<file path="src/rtl/gpio_input_ctrl_pkg.sv">
// Shared constants and width helpers for the multi-channel GPIO input front end.
package gpio_in_pkg;

  localparam int DEF_NUM_CH       = 2;
  localparam int DEF_DATA_W       = 8;
  localparam int DEF_DEBOUNCE_CYC = 1000;
  localparam int DEF_FIFO_DEPTH   = 4;

  function automatic int clog2(input int value);
    int res;
    res = 0;
    for (int i = 0; i < 31; i++) begin
      if (int'(32'd1 << i) < value) begin
        res = i + 1;
      end else begin
        res = res;
      end
    end
    return res;
  endfunction

  // A single channel still needs a one-bit id field so the event layout never collapses.
  function automatic int ch_id_w(input int num_ch);
    return (num_ch > 1) ? clog2(num_ch) : 32'sd1;
  endfunction

  function automatic int event_w(input int num_ch, input int data_w);
    return ch_id_w(num_ch) + data_w;
  endfunction

  localparam int DEF_CH_ID_W = ch_id_w(DEF_NUM_CH);

  typedef struct packed {
    logic [DEF_CH_ID_W-1:0] id;
    logic [DEF_DATA_W-1:0]  data;
  } gpio_event_t;

endpackage

</file>
<file path="src/rtl/gpio_input_ctrl_if.sv">
// CPU-facing pop/status bus of the GPIO input controller.
interface gpio_input_ctrl_if import gpio_in_pkg::*; #(
  parameter int NUM_CH     = DEF_NUM_CH,
  parameter int DATA_W     = DEF_DATA_W,
  parameter int FIFO_DEPTH = DEF_FIFO_DEPTH
) ();

  localparam int EVT_W = event_w(NUM_CH, DATA_W);
  localparam int CNT_W = clog2(FIFO_DEPTH) + 1;

  logic             rd_en;
  logic             clr_overflow;
  logic [EVT_W-1:0] rd_data;
  logic             empty;
  logic [CNT_W-1:0] count;
  logic             overflow;

  modport master (
    output rd_en, clr_overflow,
    input  rd_data, empty, count, overflow
  );

  modport slave (
    input  rd_en, clr_overflow,
    output rd_data, empty, count, overflow
  );

endinterface

</file>
<file path="src/rtl/gpio_input_ctrl_debouncer.sv">
// Per-channel strobe conditioner: 2-flop synchroniser, stability counter,
// debounced level and a one-cycle pulse on the cycle the level rises.
module input_debouncer import gpio_in_pkg::*; #(
  parameter int DEBOUNCE_CYC = DEF_DEBOUNCE_CYC
) (
  input  logic clk,
  input  logic rst_n,
  input  logic strobe_i,
  output logic rise_o
);

  localparam int               CNT_W    = clog2(DEBOUNCE_CYC);
  localparam logic [CNT_W-1:0] CNT_ZERO = CNT_W'(32'd0);
  localparam logic [CNT_W-1:0] CNT_ONE  = CNT_W'(32'd1);
  localparam logic [CNT_W-1:0] CNT_LAST = CNT_W'(DEBOUNCE_CYC - 32'sd1);

  logic [1:0]       sync_q, sync_d;
  logic             level_q, level_d;
  logic [CNT_W-1:0] cnt_q, cnt_d;
  logic             strobe_s;

  assign strobe_s = sync_q[1];

  // Count only while the synced strobe disagrees with the debounced level.
  always_comb begin
    sync_d  = {sync_q[0], strobe_i};
    level_d = level_q;
    cnt_d   = CNT_ZERO;
    if (strobe_s != level_q) begin
      if (cnt_q == CNT_LAST) begin
        level_d = strobe_s;
        cnt_d   = CNT_ZERO;
      end else begin
        cnt_d = cnt_q + CNT_ONE;
      end
    end else begin
      cnt_d = CNT_ZERO;
    end
  end

  // The capture happens on the same edge the level rises, so the pulse comes from _d.
  assign rise_o = level_d & ~level_q;

  // Synchroniser, debounced level and counter registers.
  always_ff @(posedge clk or negedge rst_n) begin
    if (!rst_n) begin
      sync_q  <= 2'b00;
      level_q <= 1'b0;
      cnt_q   <= CNT_ZERO;
    end else begin
      sync_q  <= sync_d;
      level_q <= level_d;
      cnt_q   <= cnt_d;
    end
  end

endmodule

</file>
<file path="src/rtl/gpio_input_ctrl.sv">
// Multi-channel GPIO input front end: debounced strobe capture per channel,
// fixed-priority arbitration into a small show-ahead event FIFO.
module gpio_input_ctrl import gpio_in_pkg::*; #(
  parameter int NUM_CH       = DEF_NUM_CH,
  parameter int DATA_W       = DEF_DATA_W,
  parameter int DEBOUNCE_CYC = DEF_DEBOUNCE_CYC,
  parameter int FIFO_DEPTH   = DEF_FIFO_DEPTH
) (
  input  logic                     clk,
  input  logic                     rst,
  input  logic [NUM_CH*DATA_W-1:0] ch_data,
  input  logic [NUM_CH-1:0]        ch_strobe,
  gpio_input_ctrl_if.slave         bus
);

  localparam int               CH_ID_W  = ch_id_w(NUM_CH);
  localparam int               EVT_W    = CH_ID_W + DATA_W;
  localparam int               PTR_W    = clog2(FIFO_DEPTH);
  localparam int               CNT_W    = PTR_W + 1;
  localparam logic [CNT_W-1:0] CNT_ZERO = CNT_W'(32'd0);
  localparam logic [CNT_W-1:0] CNT_ONE  = CNT_W'(32'd1);
  localparam logic [CNT_W-1:0] CNT_FULL = CNT_W'(FIFO_DEPTH);
  localparam logic [PTR_W-1:0] PTR_ONE  = PTR_W'(32'd1);

  logic [NUM_CH*DATA_W-1:0] data_s1_q, data_s1_d;
  logic [NUM_CH*DATA_W-1:0] data_s2_q, data_s2_d;
  logic [NUM_CH-1:0]        rise_s;
  logic [DATA_W-1:0]        hold_q [NUM_CH];
  logic [DATA_W-1:0]        hold_d [NUM_CH];
  logic [NUM_CH-1:0]        pending_q, pending_d;

  logic [EVT_W-1:0]         mem_q [FIFO_DEPTH];
  logic [EVT_W-1:0]         mem_d [FIFO_DEPTH];
  logic [PTR_W-1:0]         wr_ptr_q, wr_ptr_d;
  logic [PTR_W-1:0]         rd_ptr_q, rd_ptr_d;
  logic [CNT_W-1:0]         count_q, count_d;
  logic                     empty_q, empty_d;
  logic                     overflow_q, overflow_d;
  logic [EVT_W-1:0]         rd_data_q, rd_data_d;

  logic                     grant_vld_s;
  logic [CH_ID_W-1:0]       grant_id_s;
  logic [EVT_W-1:0]         push_evt_s;
  logic                     full_s, pop_s, push_s, drop_s, press_ovf_s;

  for (genvar gi = 0; gi < NUM_CH; gi++) begin : g_deb
    input_debouncer #(
      .DEBOUNCE_CYC (DEBOUNCE_CYC)
    ) u_deb (
      .clk      (clk),
      .rst_n    (rst),
      .strobe_i (ch_strobe[gi]),
      .rise_o   (rise_s[gi])
    );
  end

  // Fixed priority: scanning downward leaves the lowest pending index as the winner.
  always_comb begin
    grant_vld_s = 1'b0;
    grant_id_s  = {CH_ID_W{1'b0}};
    for (int i = NUM_CH - 1; i >= 0; i--) begin
      grant_id_s  = pending_q[i] ? CH_ID_W'(i) : grant_id_s;
      grant_vld_s = grant_vld_s | pending_q[i];
    end
    push_evt_s = {grant_id_s, hold_q[grant_id_s]};
  end

  // Data synchronisers, holding registers and pending flags.
  always_comb begin
    data_s1_d   = ch_data;
    data_s2_d   = data_s1_q;
    hold_d      = hold_q;
    pending_d   = pending_q;
    press_ovf_s = 1'b0;
    if (grant_vld_s) begin
      pending_d[grant_id_s] = 1'b0;
    end else begin
      pending_d = pending_q;
    end
    for (int i = 0; i < NUM_CH; i++) begin
      if (rise_s[i]) begin
        hold_d[i]    = data_s2_q[i*DATA_W +: DATA_W];
        pending_d[i] = 1'b1;
        // A press landing on an unconsumed event loses the older one.
        if (pending_q[i] && !(grant_vld_s && (grant_id_s == CH_ID_W'(i)))) begin
          press_ovf_s = 1'b1;
        end else begin
          press_ovf_s = press_ovf_s;
        end
      end else begin
        hold_d[i] = hold_q[i];
      end
    end
  end

  // FIFO control; a push into a full queue is still accepted when a pop frees the head slot.
  always_comb begin
    full_s   = (count_q == CNT_FULL);
    pop_s    = bus.rd_en & ~empty_q;
    push_s   = grant_vld_s & (~full_s | pop_s);
    drop_s   = grant_vld_s & full_s & ~pop_s;
    mem_d    = mem_q;
    wr_ptr_d = wr_ptr_q;
    rd_ptr_d = rd_ptr_q;
    if (push_s) begin
      mem_d[wr_ptr_q] = push_evt_s;
      wr_ptr_d        = wr_ptr_q + PTR_ONE;
    end else begin
      wr_ptr_d = wr_ptr_q;
    end
    if (pop_s) begin
      rd_ptr_d = rd_ptr_q + PTR_ONE;
    end else begin
      rd_ptr_d = rd_ptr_q;
    end
    case ({push_s, pop_s})
      2'b10:   count_d = count_q + CNT_ONE;
      2'b01:   count_d = count_q - CNT_ONE;
      default: count_d = count_q;
    endcase
    empty_d   = (count_d == CNT_ZERO);
    rd_data_d = mem_d[rd_ptr_d];
    if (drop_s || press_ovf_s) begin
      overflow_d = 1'b1;
    end else if (bus.clr_overflow) begin
      overflow_d = 1'b0;
    end else begin
      overflow_d = overflow_q;
    end
  end

  // All state, including the registered head/status outputs.
  always_ff @(posedge clk or negedge rst) begin
    if (!rst) begin
      data_s1_q  <= {(NUM_CH*DATA_W){1'b0}};
      data_s2_q  <= {(NUM_CH*DATA_W){1'b0}};
      pending_q  <= {NUM_CH{1'b0}};
      for (int i = 0; i < NUM_CH; i++) begin
        hold_q[i] <= {DATA_W{1'b0}};
      end
      for (int j = 0; j < FIFO_DEPTH; j++) begin
        mem_q[j] <= {EVT_W{1'b0}};
      end
      wr_ptr_q   <= {PTR_W{1'b0}};
      rd_ptr_q   <= {PTR_W{1'b0}};
      count_q    <= CNT_ZERO;
      empty_q    <= 1'b1;
      overflow_q <= 1'b0;
      rd_data_q  <= {EVT_W{1'b0}};
    end else begin
      data_s1_q  <= data_s1_d;
      data_s2_q  <= data_s2_d;
      pending_q  <= pending_d;
      hold_q     <= hold_d;
      mem_q      <= mem_d;
      wr_ptr_q   <= wr_ptr_d;
      rd_ptr_q   <= rd_ptr_d;
      count_q    <= count_d;
      empty_q    <= empty_d;
      overflow_q <= overflow_d;
      rd_data_q  <= rd_data_d;
    end
  end

  assign bus.rd_data  = rd_data_q;
  assign bus.empty    = empty_q;
  assign bus.count    = count_q;
  assign bus.overflow = overflow_q;

endmodule

</file>
<file path="src/flat_wrapper.sv">
// flat-port wrapper written by rule: the top's interface ports become plain ports
module gpio_input_ctrl_flat import gpio_in_pkg::*;
#(
  parameter int NUM_CH       = DEF_NUM_CH,
  parameter int DATA_W       = DEF_DATA_W,
  parameter int DEBOUNCE_CYC = DEF_DEBOUNCE_CYC,
  parameter int FIFO_DEPTH   = DEF_FIFO_DEPTH
)
  (clk, rst, ch_data, ch_strobe, bus_rd_en, bus_clr_overflow, bus_rd_data, bus_empty, bus_count, bus_overflow);
  gpio_input_ctrl_if #(.NUM_CH(NUM_CH), .DATA_W(DATA_W), .FIFO_DEPTH(FIFO_DEPTH)) bus_i ();
  input  logic clk;
  input  logic rst;
  input  logic [NUM_CH*DATA_W-1:0] ch_data;
  input  logic [NUM_CH-1:0] ch_strobe;
  input wire logic [$bits(bus_i.rd_en)-1:0] bus_rd_en;
  input wire logic [$bits(bus_i.clr_overflow)-1:0] bus_clr_overflow;
  output wire logic [$bits(bus_i.rd_data)-1:0] bus_rd_data;
  output wire logic [$bits(bus_i.empty)-1:0] bus_empty;
  output wire logic [$bits(bus_i.count)-1:0] bus_count;
  output wire logic [$bits(bus_i.overflow)-1:0] bus_overflow;
  assign bus_i.rd_en = bus_rd_en;
  assign bus_i.clr_overflow = bus_clr_overflow;
  assign bus_rd_data = bus_i.rd_data;
  assign bus_empty = bus_i.empty;
  assign bus_count = bus_i.count;
  assign bus_overflow = bus_i.overflow;
  gpio_input_ctrl #(.NUM_CH(NUM_CH), .DATA_W(DATA_W), .DEBOUNCE_CYC(DEBOUNCE_CYC), .FIFO_DEPTH(FIFO_DEPTH)) u_core (.clk(clk), .rst(rst), .ch_data(ch_data), .ch_strobe(ch_strobe), .bus(bus_i));
endmodule
</file>
<file path="config.mk">
export PLATFORM = asap7
export DESIGN_NAME = gpio_input_ctrl_flat
export DESIGN_NICKNAME = d
export VERILOG_FILES = /design/src/rtl/gpio_input_ctrl_pkg.sv /design/src/rtl/gpio_input_ctrl_if.sv /design/src/rtl/gpio_input_ctrl_debouncer.sv /design/src/rtl/gpio_input_ctrl.sv /design/src/flat_wrapper.sv
export SDC_FILE = /design/constraint.sdc
export NUM_CORES = 1
export LEC_CHECK = 0
export ABC_AREA = 1
export BUFFER_PORTS_ARGS = -buffer_cell BUFx2_ASAP7_75t_R
export CAP_MARGIN = 20
export CORE_ASPECT_RATIO = 0.8
export CORE_MARGIN = 1
export CORE_UTILIZATION = 44
export CORNER = TC
export CTS_CLUSTER_DIAMETER = 50
export CTS_CLUSTER_SIZE = 20
export DETAILED_ROUTE_END_ITERATION = 10
export PLACE_DENSITY = 0.67
export SLEW_MARGIN = 30
export SYNTH_ARGS = -nofsm -noshare
export SYNTH_HDL_FRONTEND = slang
export SYNTH_SLANG_ARGS = --single-unit
</file>
<file path="constraint.sdc">
# times in ps, capacitances in fF
create_clock -name clk -period 471 [get_ports clk]
set_clock_uncertainty 5 [all_clocks]
set_input_delay 23.55 -clock clk [delete_from_list [all_inputs] [get_ports clk]]
set_output_delay 23.55 -clock clk [all_outputs]
set_load 5 [all_outputs]
</file>
<file path="asap7_excerpts/config.mk">
# Excerpt of asap7/config.mk
# A value set with ?= is a default, which the design's own settings replace.
export DONT_USE_CELLS          = *x1p*_ASAP7* *xp*_ASAP7*
export DONT_USE_CELLS          += SDF* ICG*
export IO_PLACER_H             ?= M4
export IO_PLACER_V             ?= M5
export MIN_ROUTING_LAYER       ?= M2
export MIN_CLK_ROUTING_LAYER   ?= M4
export MAX_ROUTING_LAYER       ?= M7
</file>
<file path="asap7_excerpts/tech.lef">
# Excerpt of asap7/lef/asap7_tech_1x_201209.lef
LAYER M1
  TYPE ROUTING ;
  DIRECTION VERTICAL ;
  PITCH 0.036 ;
  WIDTH 0.018 ;
END M1
LAYER M2
  TYPE ROUTING ;
  DIRECTION HORIZONTAL ;
  WIDTH 0.018 ;
  PITCH 0.045 0.036 ;
END M2
LAYER M3
  TYPE ROUTING ;
  DIRECTION VERTICAL ;
  PITCH 0.036 ;
  WIDTH 0.018 ;
END M3
LAYER M4
  TYPE ROUTING ;
  DIRECTION HORIZONTAL ;
  PITCH 0.048 ;
  WIDTH 0.024 ;
END M4
LAYER M5
  TYPE ROUTING ;
  DIRECTION VERTICAL ;
  PITCH 0.048 ;
  WIDTH 0.024 ;
END M5
LAYER M6
  TYPE ROUTING ;
  DIRECTION HORIZONTAL ;
  PITCH 0.064 ;
  WIDTH 0.032 ;
END M6
LAYER M7
  TYPE ROUTING ;
  DIRECTION VERTICAL ;
  PITCH 0.064 ;
  WIDTH 0.032 ;
  TYPE ROUTING ;
  DIRECTION VERTICAL ;
END M7
# Excerpt of asap7/lef/asap7sc7p5t_28_R_1x_220121a.lef
SITE asap7sc7p5t
  CLASS CORE ;
  SIZE 0.054 BY 0.270 ;
END asap7sc7p5t
</file>
<file path="asap7_excerpts/setRC.tcl">
# Excerpt of asap7/setRC.tcl
# Resistance in kohm and capacitance in fF, per um of wire. Final timing uses extracted values instead.
set_layer_rc -layer M2 -resistance 4.62311E-02 -capacitance 1.84542E-01
set_layer_rc -layer M3 -resistance 3.63251E-02 -capacitance 1.53955E-01
set_layer_rc -layer M4 -resistance 2.03083E-02 -capacitance 1.89434E-01
set_layer_rc -layer M5 -resistance 1.93005E-02 -capacitance 1.71593E-01
set_layer_rc -layer M6 -resistance 1.18619E-02 -capacitance 1.76146E-01
set_layer_rc -layer M7 -resistance 1.25311E-02 -capacitance 1.47030E-01
set_wire_rc -signal -resistance 3.23151E-02 -capacitance 1.73323E-01
set_wire_rc -clock -resistance 5.13971E-02 -capacitance 1.44549E-01
</file>
<file path="asap7_excerpts/cells.lib">
/* Excerpt of the cell library that the flow read, with its values unchanged. Cells: for some kinds
   of gate, the type with the most instances after synthesis of run 1. Some cells of the worst setup
   path after synthesis of run 1 are included. Some of that path's arcs have their delay table, in
   full. Where several tables fit an arc's edges, the slowest sets its delay; tables that set no
   delay on this path are left out. All files have the units and conditions of the first. Other
   cells, attributes and tables are omitted. */
/* asap7/lib/NLDM/asap7sc7p5t_AO_RVT_TT_nldm_211120.lib.gz */
library (asap7sc7p5t_AO_RVT_TT_nldm_211120) {
  delay_model : table_lookup;
  capacitive_load_unit (1,ff);
  leakage_power_unit : "1pW";
  time_unit : "1ps";
  voltage_unit : "1V";
  nom_temperature : 25;
  nom_voltage : 0.7;
  operating_conditions (PVT_0P7V_25C) {
    process : 1;
    temperature : 25;
    voltage : 0.7;
  }
  cell (AOI21x1_ASAP7_75t_R) {
    area : 0.11664;
    leakage_power () {
      value : 126.959;
    }
    pin (Y) {
      direction : output;
      function : "(!A1 * !B) + (!A2 * !B)";
    }
    pin (A1) {
      direction : input;
      capacitance : 1.11252;
    }
    pin (A2) {
      direction : input;
      capacitance : 0.963289;
    }
    pin (B) {
      direction : input;
      capacitance : 1.13437;
    }
  }
}
/* asap7/lib/NLDM/asap7sc7p5t_INVBUF_RVT_TT_nldm_220122.lib.gz */
library (asap7sc7p5t_INVBUF_RVT_TT_nldm_211120) {
  lu_table_template (delay_template_7x7_x1) {
    variable_1 : input_net_transition;
    variable_2 : total_output_net_capacitance;
  }
  cell (INVx1_ASAP7_75t_R) {
    area : 0.04374;
    leakage_power () {
      value : 51.1588;
    }
    pin (Y) {
      direction : output;
      function : "!A";
      timing () {
        related_pin : "A";
        timing_sense : negative_unate;
        timing_type : combinational;
        cell_rise (delay_template_7x7_x1) {
          index_1 ("5, 10, 20, 40, 80, 160, 320");
          index_2 ("0.72, 1.44, 2.88, 5.76, 11.52, 23.04, 46.08");
          values ( \
            "6.90715, 9.84125, 15.5755, 26.9756, 49.6911, 95.0852, 185.841", \
            "8.69936, 11.6159, 17.3129, 28.738, 51.4415, 96.774, 187.526", \
            "11.5932, 15.2686, 21.1646, 32.4575, 55.0418, 100.506, 191.151", \
            "15.6899, 20.6986, 28.2361, 39.9619, 62.513, 107.798, 198.791", \
            "21.0838, 28.1233, 38.7407, 54.3196, 77.9532, 123.03, 213.516", \
            "28.5652, 38.3047, 53.061, 74.7708, 106.1, 154.007, 243.749", \
            "38.8422, 52.0426, 72.259, 102.852, 146.785, 210.057, 305.864" \
          );
        }
      }
    }
    pin (A) {
      direction : input;
      capacitance : 0.619928;
    }
  }
}
/* asap7/lib/NLDM/asap7sc7p5t_OA_RVT_TT_nldm_211120.lib.gz */
library (asap7sc7p5t_OA_RVT_TT_nldm_211120) {
  cell (OAI21x1_ASAP7_75t_R) {
    area : 0.11664;
    leakage_power () {
      value : 140.085;
    }
    pin (Y) {
      direction : output;
      function : "(!A1 * !A2) + (!B)";
    }
    pin (A1) {
      direction : input;
      capacitance : 1.1124;
    }
    pin (A2) {
      direction : input;
      capacitance : 0.952497;
    }
    pin (B) {
      direction : input;
      capacitance : 1.25069;
    }
  }
}
/* asap7/lib/NLDM/asap7sc7p5t_SEQ_RVT_TT_nldm_220123.lib */
library (asap7sc7p5t_SEQ_RVT_TT_nldm_220123) {
  cell (DFFASRHQNx1_ASAP7_75t_R) {
    area : 0.37908;
    leakage_power () {
      value : 288.555;
    }
    pin (QN) {
      direction : output;
      function : "IQN";
    }
    pin (CLK) {
      direction : input;
      capacitance : 0.462899;
    }
    pin (D) {
      direction : input;
      capacitance : 0.561679;
    }
    pin (RESETN) {
      direction : input;
      capacitance : 0.73979;
    }
    pin (SETN) {
      direction : input;
      capacitance : 1.07945;
    }
    ff (IQN,IQNN) {
      clear : "!SETN";
      clocked_on : "CLK";
      next_state : "!D";
      preset : "!RESETN";
    }
  }
}
/* asap7/lib/NLDM/asap7sc7p5t_SIMPLE_RVT_TT_nldm_211120.lib.gz */
library (asap7sc7p5t_SIMPLE_RVT_TT_nldm_211120) {
  lu_table_template (delay_template_7x7_x1) {
    variable_1 : input_net_transition;
    variable_2 : total_output_net_capacitance;
  }
  cell (FAx1_ASAP7_75t_R) {
    area : 0.20412;
    pin (CON) {
      direction : output;
      function : "(!A * !B) + (!A * !CI) + (!B * !CI)";
    }
    pin (SN) {
      direction : output;
      function : "(A * B * !CI) + (A * !B * CI) + (!A * B * CI) + (!A * !B * !CI)";
      timing () {
        related_pin : "CON";
        timing_sense : negative_unate;
        timing_type : combinational_fall;
        when : "(A * B * !CI)";
        cell_fall (delay_template_7x7_x1) {
          index_1 ("5, 10, 20, 40, 80, 160, 320");
          index_2 ("0.72, 1.44, 2.88, 5.76, 11.52, 23.04, 46.08");
          values ( \
            "9.12427, 12.398, 18.7909, 31.5272, 56.9556, 107.771, 209.391", \
            "10.8285, 14.1095, 20.6066, 33.3658, 58.81, 109.612, 211.192", \
            "14.0135, 17.6039, 24.0146, 36.8151, 62.3052, 113.18, 214.715", \
            "18.2866, 23.1746, 31.0126, 44.0089, 69.345, 120.212, 221.661", \
            "23.8213, 30.5483, 41.0534, 57.5739, 83.5708, 133.98, 235.823", \
            "30.8099, 39.9598, 54.6252, 76.8691, 110.184, 161.981, 263.522", \
            "39.1439, 51.6344, 71.6335, 102.424, 148.252, 215.907, 320.89" \
          );
        }
      }
    }
    pin (A) {
      direction : input;
      capacitance : 1.82696;
    }
    pin (B) {
      direction : input;
      capacitance : 1.99671;
    }
    pin (CI) {
      direction : input;
      capacitance : 1.49446;
    }
  }
  cell (NAND2x1_ASAP7_75t_R) {
    area : 0.08748;
    leakage_power () {
      value : 91.2355;
    }
    pin (Y) {
      direction : output;
      function : "(!A) + (!B)";
      timing () {
        related_pin : "B";
        timing_sense : negative_unate;
        timing_type : combinational;
        cell_fall (delay_template_7x7_x1) {
          index_1 ("5, 10, 20, 40, 80, 160, 320");
          index_2 ("0.72, 1.44, 2.88, 5.76, 11.52, 23.04, 46.08");
          values ( \
            "6.5223, 8.65977, 12.8212, 21.0656, 37.5115, 70.413, 136.198", \
            "8.14373, 10.2745, 14.4145, 22.6994, 39.1016, 72.107, 137.834", \
            "10.2158, 13.1088, 17.7457, 25.9856, 42.3784, 75.3163, 141.036", \
            "12.9037, 16.8992, 23.1671, 32.7547, 49.335, 82.1571, 147.899", \
            "15.9811, 21.3879, 30.0204, 43.0511, 62.8081, 95.4389, 161.352", \
            "19.2702, 26.6206, 38.4652, 56.308, 82.4591, 122.475, 188.335", \
            "21.6028, 31.7518, 47.6553, 72.2157, 108.6, 161.703, 241.635" \
          );
        }
      }
    }
    pin (A) {
      direction : input;
      capacitance : 0.990183;
    }
    pin (B) {
      direction : input;
      capacitance : 0.990331;
    }
  }
}
</file>
Word-level counts from Yosys, hierarchy flattened
Cells that the tools add are included.
{"block": "op_classes", "n_addsub": 6, "n_lt_le_gt_ge": 6, "eq_ne": 7, "mux": 33, "bitwise_logic": 19, "n_reduce_logical": 13}
{"op": "$mux 10", "n": 4}
{"op": "$bwmux 36", "n": 1}
{"op": "$mux 36", "n": 1}
{"op": "$mux 9", "n": 3}
{"op": "$mux 8", "n": 3}
{"op": "$add 10x1->10 const B", "n": 2}
{"op": "$eq 10x10->1 const B", "n": 2}
{"op": "$bmux 9 s2", "n": 1}
{"op": "$demux 9 s2", "n": 1}
{"op": "$mux 1", "n": 15}
{"op": "$and 1x1->1", "n": 6}
{"op": "$ge 3x3->1 const B", "n": 2}
{"op": "$logic_and 1x1->1", "n": 6}
{"op": "$not 1->1", "n": 6}
{"op": "$not 2->3", "n": 2}
{"op": "$pmux 3 s2", "n": 1}
{"op": "$reduce_bool 2->1", "n": 3}
{"op": "$add 2x1->2 const B", "n": 2}
{"op": "$mux 2", "n": 2}
{"op": "$add 3x1->3 const B", "n": 1}
{"op": "$eq 3x3->1 const B", "n": 1}
{"op": "$logic_not 3->1", "n": 1}
{"op": "$lt 3x1->1 const B", "n": 1}
{"op": "$sub 3x1->3 const B", "n": 1}
{"op": "other kinds (13)", "n": 16}
{"block": "totals", "ff_bits": 130, "in_bits": 22, "output_inout_bits": 14, "wordCells": 106}

Longest topological paths before layout
Gate-level depths: netlist of run 1.
{"block": "depth", "depth_word": 12, "mapped_depth": 11, "mapped_depth_nobuf": 10}

Cells and area by module
A second synthesis of run 1 with hierarchy kept.
{"block": "unflattened", "hier_cells": 620, "area_unflattened_um2": 96.520}
{"module": "gpio_input_ctrl", "n_inst": 1, "cells_each": 482, "area_each_um2": 76.049}
{"module": "input_debouncer (u_core.g_deb[1].u_deb)", "n_inst": 1, "cells_each": 71, "area_each_um2": 10.352}
{"module": "input_debouncer (u_core.g_deb[0].u_deb)", "n_inst": 1, "cells_each": 67, "area_each_um2": 10.119}

Least setup slack after synthesis of run 1
No wires, ideal clock.
{"block": "synth_timing", "path_type": "reg2reg", "start": "register u_core.pending_q[1]", "end": "register u_core.empty_q, in the netlist u_core.bus.empty", "setup_time_ps": 20.3, "t_arrival_ps": 281.4, "required_ps": 445.7, "setup_slack_ps": 164.3, "path_stages_with_launch": 12, "n_path_buf": 1, "period_less_slack_ps": 306.7, "cell_sequence": "DFFASRHQNx1 BUFx6f AND2x4 INVx2 NOR2x1 INVx2 FAx1 INVx1 OAI21x1 NAND2x1 NAND2x1 NOR2x1"}
{"block": "synth_between", "elab_chain_len": 5, "elab_cells_between_ends": 6}
{"item": "start: declaration", "line": "gpio_input_ctrl.sv:30", "text": "logic [NUM_CH-1:0] pending_q, pending_d;"}
{"item": "start signal: assignment", "line": "gpio_input_ctrl.sv:137", "text": "pending_q <= {NUM_CH{1'b0}};"}
{"item": "start signal: assignment", "line": "gpio_input_ctrl.sv:153", "text": "pending_q <= pending_d;"}
{"item": "$or 1x1->1 (*)", "line": "gpio_input_ctrl.sv:63", "text": "grant_vld_s = grant_vld_s | pending_q[i];"}
{"item": "$and 1x1->1 (*)", "line": "gpio_input_ctrl.sv:100", "text": "push_s = grant_vld_s & (~full_s | pop_s);"}
{"item": "$eq 2x1->1 / $eq 2x2->1 (equally long branches)", "line": "gpio_input_ctrl.sv:116", "text": "case ({push_s, pop_s})"}
{"item": "$pmux 3 s2 (*)", "line": "gpio_input_ctrl.sv:116"}
{"item": "$logic_not 3->1 (*)", "line": "gpio_input_ctrl.sv:121", "text": "empty_d = (count_d == CNT_ZERO);"}
{"item": "net u_core.empty_d", "line": "gpio_input_ctrl.sv:37", "text": "logic empty_q, empty_d;"}
{"item": "end signal: assignment", "line": "gpio_input_ctrl.sv:159", "text": "empty_q <= empty_d;"}
{"item": "end: declaration", "line": "gpio_input_ctrl.sv:37"}
Mark *: on every way through the listed nets, which the timed path passes. The rest lies on a longest branch.
A chain may end at the register's enable or synchronous reset.

Worst setup path in the final report of run 1
Ends and elaborated chain as after synthesis.

Use of the excerpt's cells after synthesis of run 1
{"lib_cell": "DFFASRHQNx1", "n": 130, "total_area_um2": 49.280}
{"lib_cell": "INVx1", "n": 117, "total_area_um2": 5.118}
{"lib_cell": "OAI21x1", "n": 94, "total_area_um2": 10.964}
{"lib_cell": "NAND2x1", "n": 78, "total_area_um2": 6.823}
{"lib_cell": "AOI21x1", "n": 42, "total_area_um2": 4.899}
{"lib_cell": "FAx1", "n": 1, "total_area_um2": 0.204}
{"lib_cell": "other types (23)", "n": 144, "total_area_um2": 16.840}
{"lib_cell": "all cells", "n": 606, "total_area_um2": 94.128}

Worst setup path after synthesis of run 1, arc by arc
No wires, ideal clock.
{"block": "synth_launch", "path_type": "reg2reg", "launch_clock_arrival_ps": 0.0}
{"lib_cell": "DFFASRHQNx1", "pins": "CLK -> QN", "edge_in_out": "rise -> rise", "input_transition_ps": 0.0, "fanout": 1, "load_cap_fF": 1.20, "cell_delay_ps": 53.0}
{"lib_cell": "BUFx6f", "pins": "A -> Y", "edge_in_out": "rise -> rise", "input_transition_ps": 23.9, "fanout": 10, "load_cap_fF": 10.54, "cell_delay_ps": 26.7}
{"lib_cell": "AND2x4", "pins": "A -> Y", "edge_in_out": "rise -> rise", "input_transition_ps": 19.9, "fanout": 3, "load_cap_fF": 2.87, "cell_delay_ps": 22.5}
{"lib_cell": "INVx2", "pins": "A -> Y", "edge_in_out": "rise -> fall", "input_transition_ps": 12.6, "fanout": 2, "load_cap_fF": 2.27, "cell_delay_ps": 9.5}
{"lib_cell": "NOR2x1", "pins": "B -> Y", "edge_in_out": "fall -> rise", "input_transition_ps": 10.5, "fanout": 4, "load_cap_fF": 4.43, "cell_delay_ps": 24.6}
{"lib_cell": "INVx2", "pins": "A -> Y", "edge_in_out": "rise -> fall", "input_transition_ps": 44.9, "fanout": 3, "load_cap_fF": 3.79, "cell_delay_ps": 20.3}
{"lib_cell": "FAx1", "pins": "CI -> CON", "edge_in_out": "fall -> rise", "input_transition_ps": 22.6, "fanout": 2, "load_cap_fF": 2.06, "cell_delay_ps": 34.8}
{"lib_cell": "FAx1", "pins": "CON -> SN", "edge_in_out": "rise -> fall", "input_transition_ps": 60.2, "fanout": 1, "load_cap_fF": 0.62, "cell_delay_ps": 20.3}
{"lib_cell": "INVx1", "pins": "A -> Y", "edge_in_out": "fall -> rise", "input_transition_ps": 31.3, "fanout": 1, "load_cap_fF": 1.25, "cell_delay_ps": 17.2}
{"lib_cell": "OAI21x1", "pins": "B -> Y", "edge_in_out": "rise -> fall", "input_transition_ps": 19.5, "fanout": 1, "load_cap_fF": 0.95, "cell_delay_ps": 13.1}
{"lib_cell": "NAND2x1", "pins": "A -> Y", "edge_in_out": "fall -> rise", "input_transition_ps": 15.7, "fanout": 2, "load_cap_fF": 1.61, "cell_delay_ps": 17.9}
{"lib_cell": "NAND2x1", "pins": "B -> Y", "edge_in_out": "rise -> fall", "input_transition_ps": 22.0, "fanout": 1, "load_cap_fF": 1.01, "cell_delay_ps": 11.7}
{"lib_cell": "NOR2x1", "pins": "B -> Y", "edge_in_out": "fall -> rise", "input_transition_ps": 13.4, "fanout": 1, "load_cap_fF": 0.56, "cell_delay_ps": 9.9}
{"block": "synth_capture", "t_arrival_ps": 281.4, "required_ps": 445.7, "setup_slack_ps": 164.3}

==> qor.txt, run 1 <==
Status - finished, final reports clean
Clock sinks - 130
Core Region - 211.4 um2
I/O Buffers - 35
Non-Filler Instances - 983
Sequential-to-total area share from yosys stat - 52.35%
DRT Pass-1 Iters - 4
Worst slew margin - 54.36%
Leak - 79.04 nW
Post-CTS Setup Repair Bufs - 0
Remaining antenna violation count - 0
CP required - 530 ps
Cell variety after synth - 29
Starting Density - 44.54%
Die area - 276.8 um2
Critical Path End Type - flip-flop
Worst setup SP type - flip-flop
Maximum VDD drop - 2.881 mV
DR DRC count - 0
Worst-case clock buffer depth - 2
Warnings, synthesis - 1
Post-synthesis async set-or-reset flop share - 100.0%
GP Congestion - 0.5352
Placed Instances - 855
Min cycle time layout - 360.3 ps
Die H - 15.08 um
Cts repair resizes - 0
#FFs+latches synth - 130
Row count - 48
Mapped Cells - 606
Clock Latency Late Sink - 85 ps
Pwr dens - 6161 nW/um2
Crit Path Class - reg -> reg
First-pass GRT wire length - 2768 um
Area Overhead vs Synth - 23.50%
Fin Setup TNS - 0 ps
CTS tree - done
Clk root buf - BUFx4
Worst path arrival time - 419 ps
Number of H-tree levels - 4
HPWL after DPL - 1072 um
Total number of vias - 5991
Fmax - 2.776 GHz
Synth area leaders - DFFASRHQNx1 52%, OAI21x1 12%, NAND2x1 7.2%
Largest net degree at the start of global routing - 50
Congestion Overflow GR - 0
Slew Limit Fails - 0
# IOs - 36
Die width - 18.35 um
Number of global-route vias before repair - 5935
RSZ-0062 raised after global routing - false
Total CTS buffers - 17
NumNets Final - 897
Crit path max fanout - 10
Gr usage total - 7.704%
Routed WL - 1650 um
Clock Pin Slew Worst Setup and Hold Paths - 16 ps
DRC marker count from the first detailed-route iteration - 97
Diodes inserted - 0
Slew @ Worst Pin - 146.0 ps
Ratio of cells with drive above 1 in the final layout - 22.21%
Final setup violation count - 0
Period utilization - 76.49%
Top FF cell, synth - DFFASRHQNx1
Mean Syn Cell Area - 0.1553 um2
MaxCap Viol Count - 0
Final count of hold timing violations - 0
Cell area after synthesis - 94.13 um2
Worst Hold Class - in -> reg
Synth top area share - 52.35%
WL/cell - 1.679 um
Cell taking the most area after synthesis - DFFASRHQNx1
Vias per cell - 6.095
[logic make-up (layout without fill, tap and decap cells)]
logic type / Yosys count / after routing / share of synthesized area, %
simple gates: 175 / 175 / 19.66
compound gates: 151 / 151 / 18.28
buf+inv: 141 / 293 / 8.256
flops: 130 / 130 / 52.35
xor+xnor: 7 / 7 / 1.193
fa+ha+maj: 1 / 1 / 0.2169
other cells: 1 / 130 / 0.04647
[repair_timing]
item | 4_1_cts | 5_1_grt
setup endpoints to repair | 0 | 0
hold endpoints to repair | 68 | 11
hold buffers | 90 | 4
[path summary, 6_finish.rpt]
check	start	to	slack (ps)	cells past startpoint
max	u_core.pending_q[1]	u_core.bus.empty	111	10
min	ch_data[14]	u_core.data_s1_q[14]	6	5
max reg2reg	u_core.pending_q[1]	u_core.bus.empty	111	10
min reg2reg	u_core.data_s1_q[6]	u_core.data_s2_q[6]	38	1
max in group asynchronous	rst	u_core.g_deb[1].u_deb.cnt_q[1]	344	8
min in group asynchronous	rst	u_core.g_deb[0].u_deb.cnt_q[1]	17	6
[area by class of cell]
| class | instances | area, um2 |
|---|---|---|
| Timing Repair Buffer | 138 | 10.59 |
| Sequential cell | 130 | 49.28 |
| Tap cell | 96 | 2.799 |
| Clock buffer | 18 | 3.441 |
| Inverter | 123 | 5.482 |
| Fill cell | 1012 | 95.11 |
| Clock inverter | 14 | 1.939 |
| Tie cell | 130 | 5.686 |
| Multi-Input combinational cell | 334 | 37.03 |
[Yosys cell counts (all sizes together) (4+ instances only)]
cell,count
DFFASRHQN,130
INV,123
OAI21,94
NAND2,79
AOI21,42
NAND3,40
NOR2,23
BUF,18
AND3,17
AO21,13
AND2,8
XOR2,4
[cell usage in the layout (no fill, tap or decap), drive strengths merged]
master,instances
OA21,2
OAI21,94
CKINVDC,2
OR3,3
FA,1
OR4,3
BUF,156
NAND2,79
DFFASRHQN,130
AND3,17
AO21,13
NOR2,23
XNOR2,3
AOI21,42
INV,135
OR2,2
XOR2,4
TIEHI,130
NAND3,40
AND2,8
[critical path: stages (launching register included)]
cell	delay (ps)
DFFASRHQNx1	106
AND2x4	35
INVx2	10
NOR2x1	27
INVx2	22
FAx1	58
INVx1	19
OAI21x1	15
NAND2x1	19
NAND2x1	13
NOR2x1	11
[sequential cells by signal (all words and copies together), names as in the netlist]
name and cells:
u_core.bus.count 3, u_core.bus.empty 1, u_core.wr_ptr_q 2, u_core.g_deb.u_deb.sync_q 4, u_core.g_deb.u_deb.cnt_q 20, u_core.data_s1_q 16, u_core.pending_q 2, u_core.rd_ptr_q 2
u_core.data_s2_q 16, u_core.bus.rd_data 9, u_core.hold_q 16, u_core.g_deb.u_deb.level_q 2, u_core.bus.overflow 1, u_core.mem_q 36
[where the power goes]
group	internal, mW	leakage [nW]	switching (mW)
registers	0.224	20.0	0.0115
logic	0.0406	52.0	0.113
clock network	0.170	7.03	0.157
[per-stage QoR]
stage | utilization, % | worst slack (ps) | hold slack [ps] | cell area [um2] | total power [mW]
5_1_grt | 55.00 | 99.77 | 1.374 | 116.2 | 0.7383
3_3_place_gp | 48.98 | 122.6 | 23.92 | 103.5 | 0.3788
6_report | 55.00 | 110.7 | 6.059 | 116.2 | 0.7162
2_1_floorplan | - | 164.3 | -8.118 | 99.77 | 0.3632
4_1_cts | 54.63 | 109.7 | 0.07418 | 115.5 | 0.7168
3_5_place_dp | 48.98 | 112.3 | 24.03 | 103.5 | 0.3797
[layer usage]
metal | track usage (%) | routed length (um)
M2 | 16.63 | 639
M3 | 16.27 | 860
M4 | 2.517 | 113
M5 | 2.134 | 35
M6 | 0 | 0
M7 | 0 | 0
Note: power is estimated with default switching activity, not from simulation.
==> inputs of run 2 (changes only) <==
==> constraint.sdc (replaced) <==
# times in ps, capacitances in fF
create_clock -name clk -period 369 [get_ports clk]
set_clock_uncertainty 5 [all_clocks]
set_input_delay 18.45 -clock clk [delete_from_list [all_inputs] [get_ports clk]]
set_output_delay 18.45 -clock clk [all_outputs]
set_load 5 [all_outputs]
==> qor.txt, run 2 (same netlist as run 1, synthesis figures left out) <==
Worst Hold Class - in -> reg (unchanged)
DRT Pass-1 Iters - 4 (unchanged)
Slew Limit Fails - 0 (unchanged)
Min cycle time layout - 328.7 ps (was 360.3 ps)
FF-to-FF setup slack - 40 ps (was 111 ps)
Routed wl M3 - 837 um (was 860 um)
Min-Delay Startpoint - bus_clr_overflow (was ch_data[14])
RSZ-0062 raised after global routing - false (unchanged)
M4 WL post-DR - 110 um (was 113 um)
Gr usage total - 7.562% (was 7.704%)
Non-Filler Instances - 993 (was 983)
Pwr dens - 7872 nW/um2 (was 6161 nW/um2)
Diodes inserted - 0 (unchanged)
Status - finished, final reports clean (unchanged)
Ratio of cells with drive above 1 in the final layout - 23.08% (was 22.21%)
Die H - 15.08 um (unchanged)
Total number of vias - 6013 (was 5991)
# IOs - 36 (unchanged)
Worst-case reg-to-reg path depth - 9 (was 10)
Worst path arrival time - 393 ps (was 419 ps)
Worst setup SP type - flip-flop (unchanged)
Period utilization - 89.09% (was 76.49%)
Remaining antenna violation count - 0 (unchanged)
Core Region - 211.4 um2 (unchanged)
First-pass GRT wire length - 2722 um (was 2768 um)
CP required - 433 ps (was 530 ps)
Fmax - 3.042 GHz (was 2.776 GHz)
Die area - 276.8 um2 (unchanged)
M2 wire length - 624 um (was 639 um)
Reg-to-reg startpoint - u_core.bus.empty (was u_core.pending_q[1])
Clock Pin Slew Worst Setup and Hold Paths - 16 ps (about the same)
Crit Path Class - reg -> reg (unchanged)
HPWL after DPL - 1053 um (was 1072 um)
Commonest non-fill, non-tap cells in the layout - 137 x BUFx2, 130 x DFFASRHQNx1, 130 x TIEHIx1 (was 130 x DFFASRHQNx1, 130 x TIEHIx1, 129 x BUFx2)
CTS hold repair buffers - 100 (was 90)
Number of global-route vias before repair - 5821 (was 5935)
Max reg flops - 36 (unchanged)
Total CTS buffers - 17 (unchanged)
Die width - 18.35 um (unchanged)
MaxCap Viol Count - 0 (unchanged)
Slew @ Worst Pin - 198.9 ps (was 146.0 ps)
DR DRC count - 0 (unchanged)
WL/cell - 1.617 um (was 1.679 um)
Row count - 48 (unchanged)
Biggest register - u_core.mem_q (unchanged)
Vias per cell - 6.055 (was 6.095)
Area Overhead vs Synth - 24.54% (was 23.50%)
Final setup violation count - 0 (unchanged)
Largest net degree at the start of global routing - 55 (was 50)
Congestion Overflow GR - 0 (unchanged)
Clk root buf - BUFx4 (unchanged)
Hold Path End - u_core.bus.overflow (was u_core.data_s1_q[14])
Crit path max fanout - 6 (was 10)
Leak - 80.34 nW (was 79.04 nW)
Dpl ws - 42.45 ps (was 112.3 ps)
Top flop regs - u_core.mem_q: 36 flops, u_core.g_deb.u_deb.cnt_q: 20 flops (unchanged)
Maximum VDD drop - 4.354 mV (was 2.881 mV)
CTS tree - done (unchanged)
Routed WL - 1606 um (was 1650 um)
Core Util, Final - 55.46% (was 55.00%)
Hold Path Depth - 6 (was 5)
Starting Density - 44.54% (unchanged)
RR Endpoint - u_core.bus.empty (unchanged)
I/O Buffers - 35 (unchanged)
Clock Latency Late Sink - 85 ps (about the same)
Post-CTS Setup Repair Bufs - 0 (unchanged)
NumNets Final - 907 (was 897)
Placed Instances - 860 (was 855)
Worst slew margin - 37.83% (was 54.36%)
Final worst slack - 40.26 ps (was 110.7 ps)
Worst-case clock buffer depth - 2 (unchanged)
GP Congestion - 0.5501 (was 0.5352)
DRC marker count from the first detailed-route iteration - 131 (was 97)
Number of H-tree levels - 4 (unchanged)
Cts repair resizes - 0 (unchanged)
Final count of hold timing violations - 0 (unchanged)
Fin Setup TNS - 0 ps (unchanged)
Critical Path End Type - flip-flop (unchanged)
Fill count - 989 (was 1012)
Clock sinks - 130 (unchanged)
Commonest non-fill, non-tap cell in the layout - BUFx2
-- run 2: per-stage QoR --
| step | hold slack (ps) | power (mW) | cell area, um2 |
|---|---|---|---|
| floorplan | -13.22 | 0.4636 | 99.77 |
| global placement | 18.82 | 0.4860 | 104.2 |
| CTS | 0.7978 | 0.9286 | 117.2 |
| global route | 2.843 | 0.9542 | 117.2 |
| detailed placement | 18.92 | 0.4885 | 104.2 |
| finish | 4.199 | 0.9228 | 117.2 |
-- run 2: how the worst max path moves through the flow --
stage                                    from          endpoint  slack (ps)  depth (start not counted)
after floorplan           u_core.pending_q[1]  u_core.bus.empty          62                         11
after global placement       u_core.bus.empty  u_core.bus.empty          53                          9
after detailed placement     u_core.bus.empty  u_core.bus.empty          42                          9
after CTS                    u_core.bus.empty  u_core.bus.empty          43                          9
after global routing         u_core.bus.empty  u_core.bus.empty          27                          9
final                        u_core.bus.empty  u_core.bus.empty          40                          9
-- run 2: cell type report --
| type | instances | area (um2) | area share, % |
|---|---|---|---|
| Tap cell | 96 | 2.799 | 2.388 |
| Clock inverter | 11 | 1.750 | 1.493 |
| Tie cell | 130 | 5.686 | 4.851 |
| Multi-Input combinational cell | 334 | 37.03 | 31.59 |
| Clock buffer | 21 | 3.922 | 3.346 |
| Inverter | 123 | 5.482 | 4.677 |
| Timing Repair Buffer | 148 | 11.27 | 9.614 |
| Sequential cell | 130 | 49.28 | 42.04 |
-- run 2: report_power, final --
group / switching, mW / leakage (nW) / internal (mW)
Combinational: 0.144 / 53.1 / 0.0551
Sequential: 0.0146 / 20.0 / 0.286
Clock: 0.188 / 7.18 / 0.235
Total: 0.347 / 80.3 / 0.576
-- run 2: critical path, cell delays in order, from the launching register on --
cell         delay (ps)
DFFASRHQNx1          72
NAND2x1              45
NOR2x1               41
INVx2                25
FAx1                 46
INVx1                20
OAI21x1              15
NAND2x1              19
NAND2x1              12
NOR2x1               11
-- run 2: per-layer routing --
layer  up-vias  share of wire (%)  GRT usage [%]
M7           -                  0              0
M6           0                  0              0
M5           0                2.1          2.149
M4          38                6.8          2.251
M3         257                 52          15.65
M2        3390                 39          16.88
M1        2328                  -              -
==> inputs of run 3 (changes only) <==
--- a/config.mk
+++ b/config.mk
@@ -6,7 +6,6 @@
 export NUM_CORES = 1
 export LEC_CHECK = 0
 export ABC_AREA = 1
-export BUFFER_PORTS_ARGS = -buffer_cell BUFx2_ASAP7_75t_R
 export CAP_MARGIN = 20
 export CORE_ASPECT_RATIO = 0.8
 export CORE_MARGIN = 1
@@ -15,7 +14,8 @@
 export CTS_CLUSTER_DIAMETER = 50
 export CTS_CLUSTER_SIZE = 20
 export DETAILED_ROUTE_END_ITERATION = 10
-export PLACE_DENSITY = 0.67
+export DONT_BUFFER_PORTS = 1
+export PLACE_DENSITY = 0.65
 export SLEW_MARGIN = 30
 export SYNTH_ARGS = -nofsm -noshare
 export SYNTH_HDL_FRONTEND = slang
==> qor.txt, run 3 (same netlist as run 1, synthesis figures left out) <==
Status - finished, final reports clean (unchanged)
RSZ-0062 raised after global routing - false (unchanged)
M2 wire length - 636 um (was 624 um)
Crit path buf inv count - 3 (was 2)
Leak - 79.47 nW (was 80.34 nW)
Row count - 48 (unchanged)
Final setup violation count - 0 (unchanged)
CP required - 426 ps (was 433 ps)
CP cell instances - INVx2 -> AOI21x1 -> BUFx2 -> AOI21x1 -> BUFx6f -> NAND3x1 -> AOI21x1 -> OAI21x1 -> NAND2x1 (was NAND2x1 -> NOR2x1 -> INVx2 -> FAx1 -> INVx1 -> OAI21x1 -> NAND2x1 -> NAND2x1 -> NOR2x1)
Crit path top cell by count - AOI21x1 (was NAND2x1)
Slowest stage delay, CP - 83 ps (was 72 ps)
Critical Path Slowest Stage Cell - DFFASRHQNx1 (unchanged)
Routed wl M3 - 907 um (was 837 um)
# IOs - 36 (unchanged)
GP Congestion - 0.5444 (was 0.5501)
Worst slew margin - 60.43% (was 37.83%)
Fmax - 2.991 GHz (was 3.042 GHz)
Max reg flops - 36 (unchanged)
Pwr dens - 7755 nW/um2 (was 7872 nW/um2)
M4 WL post-DR - 95 um (was 110 um)
HPWL after DPL - 1055 um (was 1053 um)
Clock Latency Late Sink - 85 ps (about the same)
Die width - 18.35 um (unchanged)
Fill count - 1009 (was 989)
Worst setup SP type - flip-flop (unchanged)
CTS tree - done (unchanged)
Area Overhead vs Synth - 23.48% (was 24.54%)
Clk root buf - BUFx4 (unchanged)
Biggest register - u_core.mem_q (unchanged)
Hold Slack - 5.577 ps (was 4.199 ps)
Congestion Overflow GR - 0 (unchanged)
Total number of vias - 5953 (was 6013)
Routed WL - 1683 um (was 1606 um)
Diodes inserted - 0 (unchanged)
Vias per cell - 6.081 (was 6.055)
Final count of hold timing violations - 0 (unchanged)
WL/cell - 1.719 um (was 1.617 um)
MaxCap Viol Count - 0 (unchanged)
Worst-case clock buffer depth - 2 (unchanged)
Slew Limit Fails - 0 (unchanged)
Clock sinks - 130 (unchanged)
Reg-to-reg startpoint - u_core.bus.count[0] (was u_core.bus.empty)
Min cycle time layout - 334.4 ps (was 328.7 ps)
Top flop regs - u_core.mem_q: 36 flops, u_core.g_deb.u_deb.cnt_q: 20 flops (unchanged)
NumNets Final - 894 (was 907)
Largest net degree at the start of global routing - 130 (was 55)
RR Endpoint - u_core.bus.rd_data[6] (was u_core.bus.empty)
Crit path max fanout - 21 (was 6)
Crit Path Class - reg -> reg (unchanged)
Maximum VDD drop - 3.825 mV (was 4.354 mV)
Remaining antenna violation count - 0 (unchanged)
DR DRC count - 0 (unchanged)
Gr usage total - 7.865% (was 7.562%)
Die area - 276.8 um2 (unchanged)
Critical Path Stages - 9 (unchanged)
Total CTS buffers - 17 (unchanged)
DRC marker count from the first detailed-route iteration - 130 (was 131)
Die H - 15.08 um (unchanged)
Number of global-route vias before repair - 5883 (was 5821)
DRT Pass-1 Iters - 4 (unchanged)
I/O Buffers - 0 (was 35)
Ratio of cells with drive above 1 in the final layout - 21.86% (was 23.08%)
Worst Hold Class - in -> async (was in -> reg)
Top cell family by delay on the critical path - buffers and inverters (was simple AND/OR/NAND/NOR gates)
Worst path arrival time - 391 ps (was 393 ps)
FF-to-FF setup slack - 35 ps (was 40 ps)
Fin Setup TNS - 0 ps (unchanged)
Core Region - 211.4 um2 (unchanged)
First-pass GRT wire length - 2820 um (was 2722 um)
Worst-case reg-to-reg path depth - 9 (unchanged)
Number of H-tree levels - 4 (unchanged)
Critical Path End Type - flip-flop (unchanged)
Slew @ Worst Pin - 126.6 ps (was 198.9 ps)
Period utilization - 90.61% (was 89.09%)
Commonest non-fill, non-tap cells in the layout - 130 x DFFASRHQNx1, 130 x TIEHIx1, 121 x BUFx2 (was 137 x BUFx2, 130 x DFFASRHQNx1, 130 x TIEHIx1)
Starting Density - 44.54% (unchanged)
Clock Pin Slew Worst Setup and Hold Paths - 15 ps (was 16 ps)
==> run 3: cell count changes in the layout (fill, tap and decap cells not counted), sizes merged <==
cell and delta:
BUF -16, INV +3, CKINVDC -1
==> run 3: metal layers <==
metal  global-route usage [%]  vias to the layer above  part of all wire [%]
M6                          0                        0                     0
M4                      2.112                       42                   5.6
M5                      2.252                        0                   2.6
M1                          -                     2301                     -
M7                          0                        -                     0
M2                      17.08                     3380                    38
M3                      16.83                      230                    54
==> run 3: what timing repair did <==
item,CTS,global route
setup buffers,0,0
hold buffers,121,1
endpoints found under the hold margin,155,1
==> run 3: final cells by class <==
cell class / count / area (um2) / area share (%)
clock buffers: 18 / 3.441 / 2.960
clock inverters: 13 / 1.691 / 1.455
inverters: 123 / 5.482 / 4.716
multi-input cells: 334 / 37.03 / 31.86
flip-flops and latches: 130 / 49.28 / 42.40
well taps: 96 / 2.799 / 2.408
tie cells: 130 / 5.686 / 4.892
repair buffers: 135 / 10.82 / 9.308
==> run 3: tightest hold or removal path, stage by stage <==
cell	delay [ps]
BUFx2	13
BUFx2	16
BUFx2	15
BUFx2	16
BUFx8	21
BUFx2	21
==> run 3: worst max-delay path by stage <==
stage                                        to                 from
after global routing      u_core.bus.rd_data[6]  u_core.bus.count[0]
after floorplan                u_core.bus.empty  u_core.pending_q[1]
after CTS                 u_core.bus.rd_data[6]  u_core.bus.count[0]
after detailed placement       u_core.bus.empty     u_core.bus.empty
after global placement         u_core.bus.empty     u_core.bus.empty
final                     u_core.bus.rd_data[6]  u_core.bus.count[0]
==> run 3: report_power, final <==
group	total (mW)	internal [mW]	switching (mW)
registers	0.301	0.286	0.0148
logic	0.200	0.0544	0.145
clock network	0.401	0.212	0.189
==> run 3: metrics by stage <==
stage | util [%] | total power [mW] | setup WS (ps) | area, um2 | cells
after CTS | 54.75 | 0.9028 | 36.84 | 115.7 | 977
after detailed placement | 48.05 | 0.4721 | 42.95 | 101.6 | 825
final | 54.99 | 0.9014 | 34.63 | 116.2 | 979
after global placement | 48.05 | 0.4692 | 54.20 | 101.6 | 825
after floorplan | - | 0.4636 | 62.31 | 99.77 | 735
after global routing | 54.99 | 0.9304 | 24.37 | 116.2 | 979
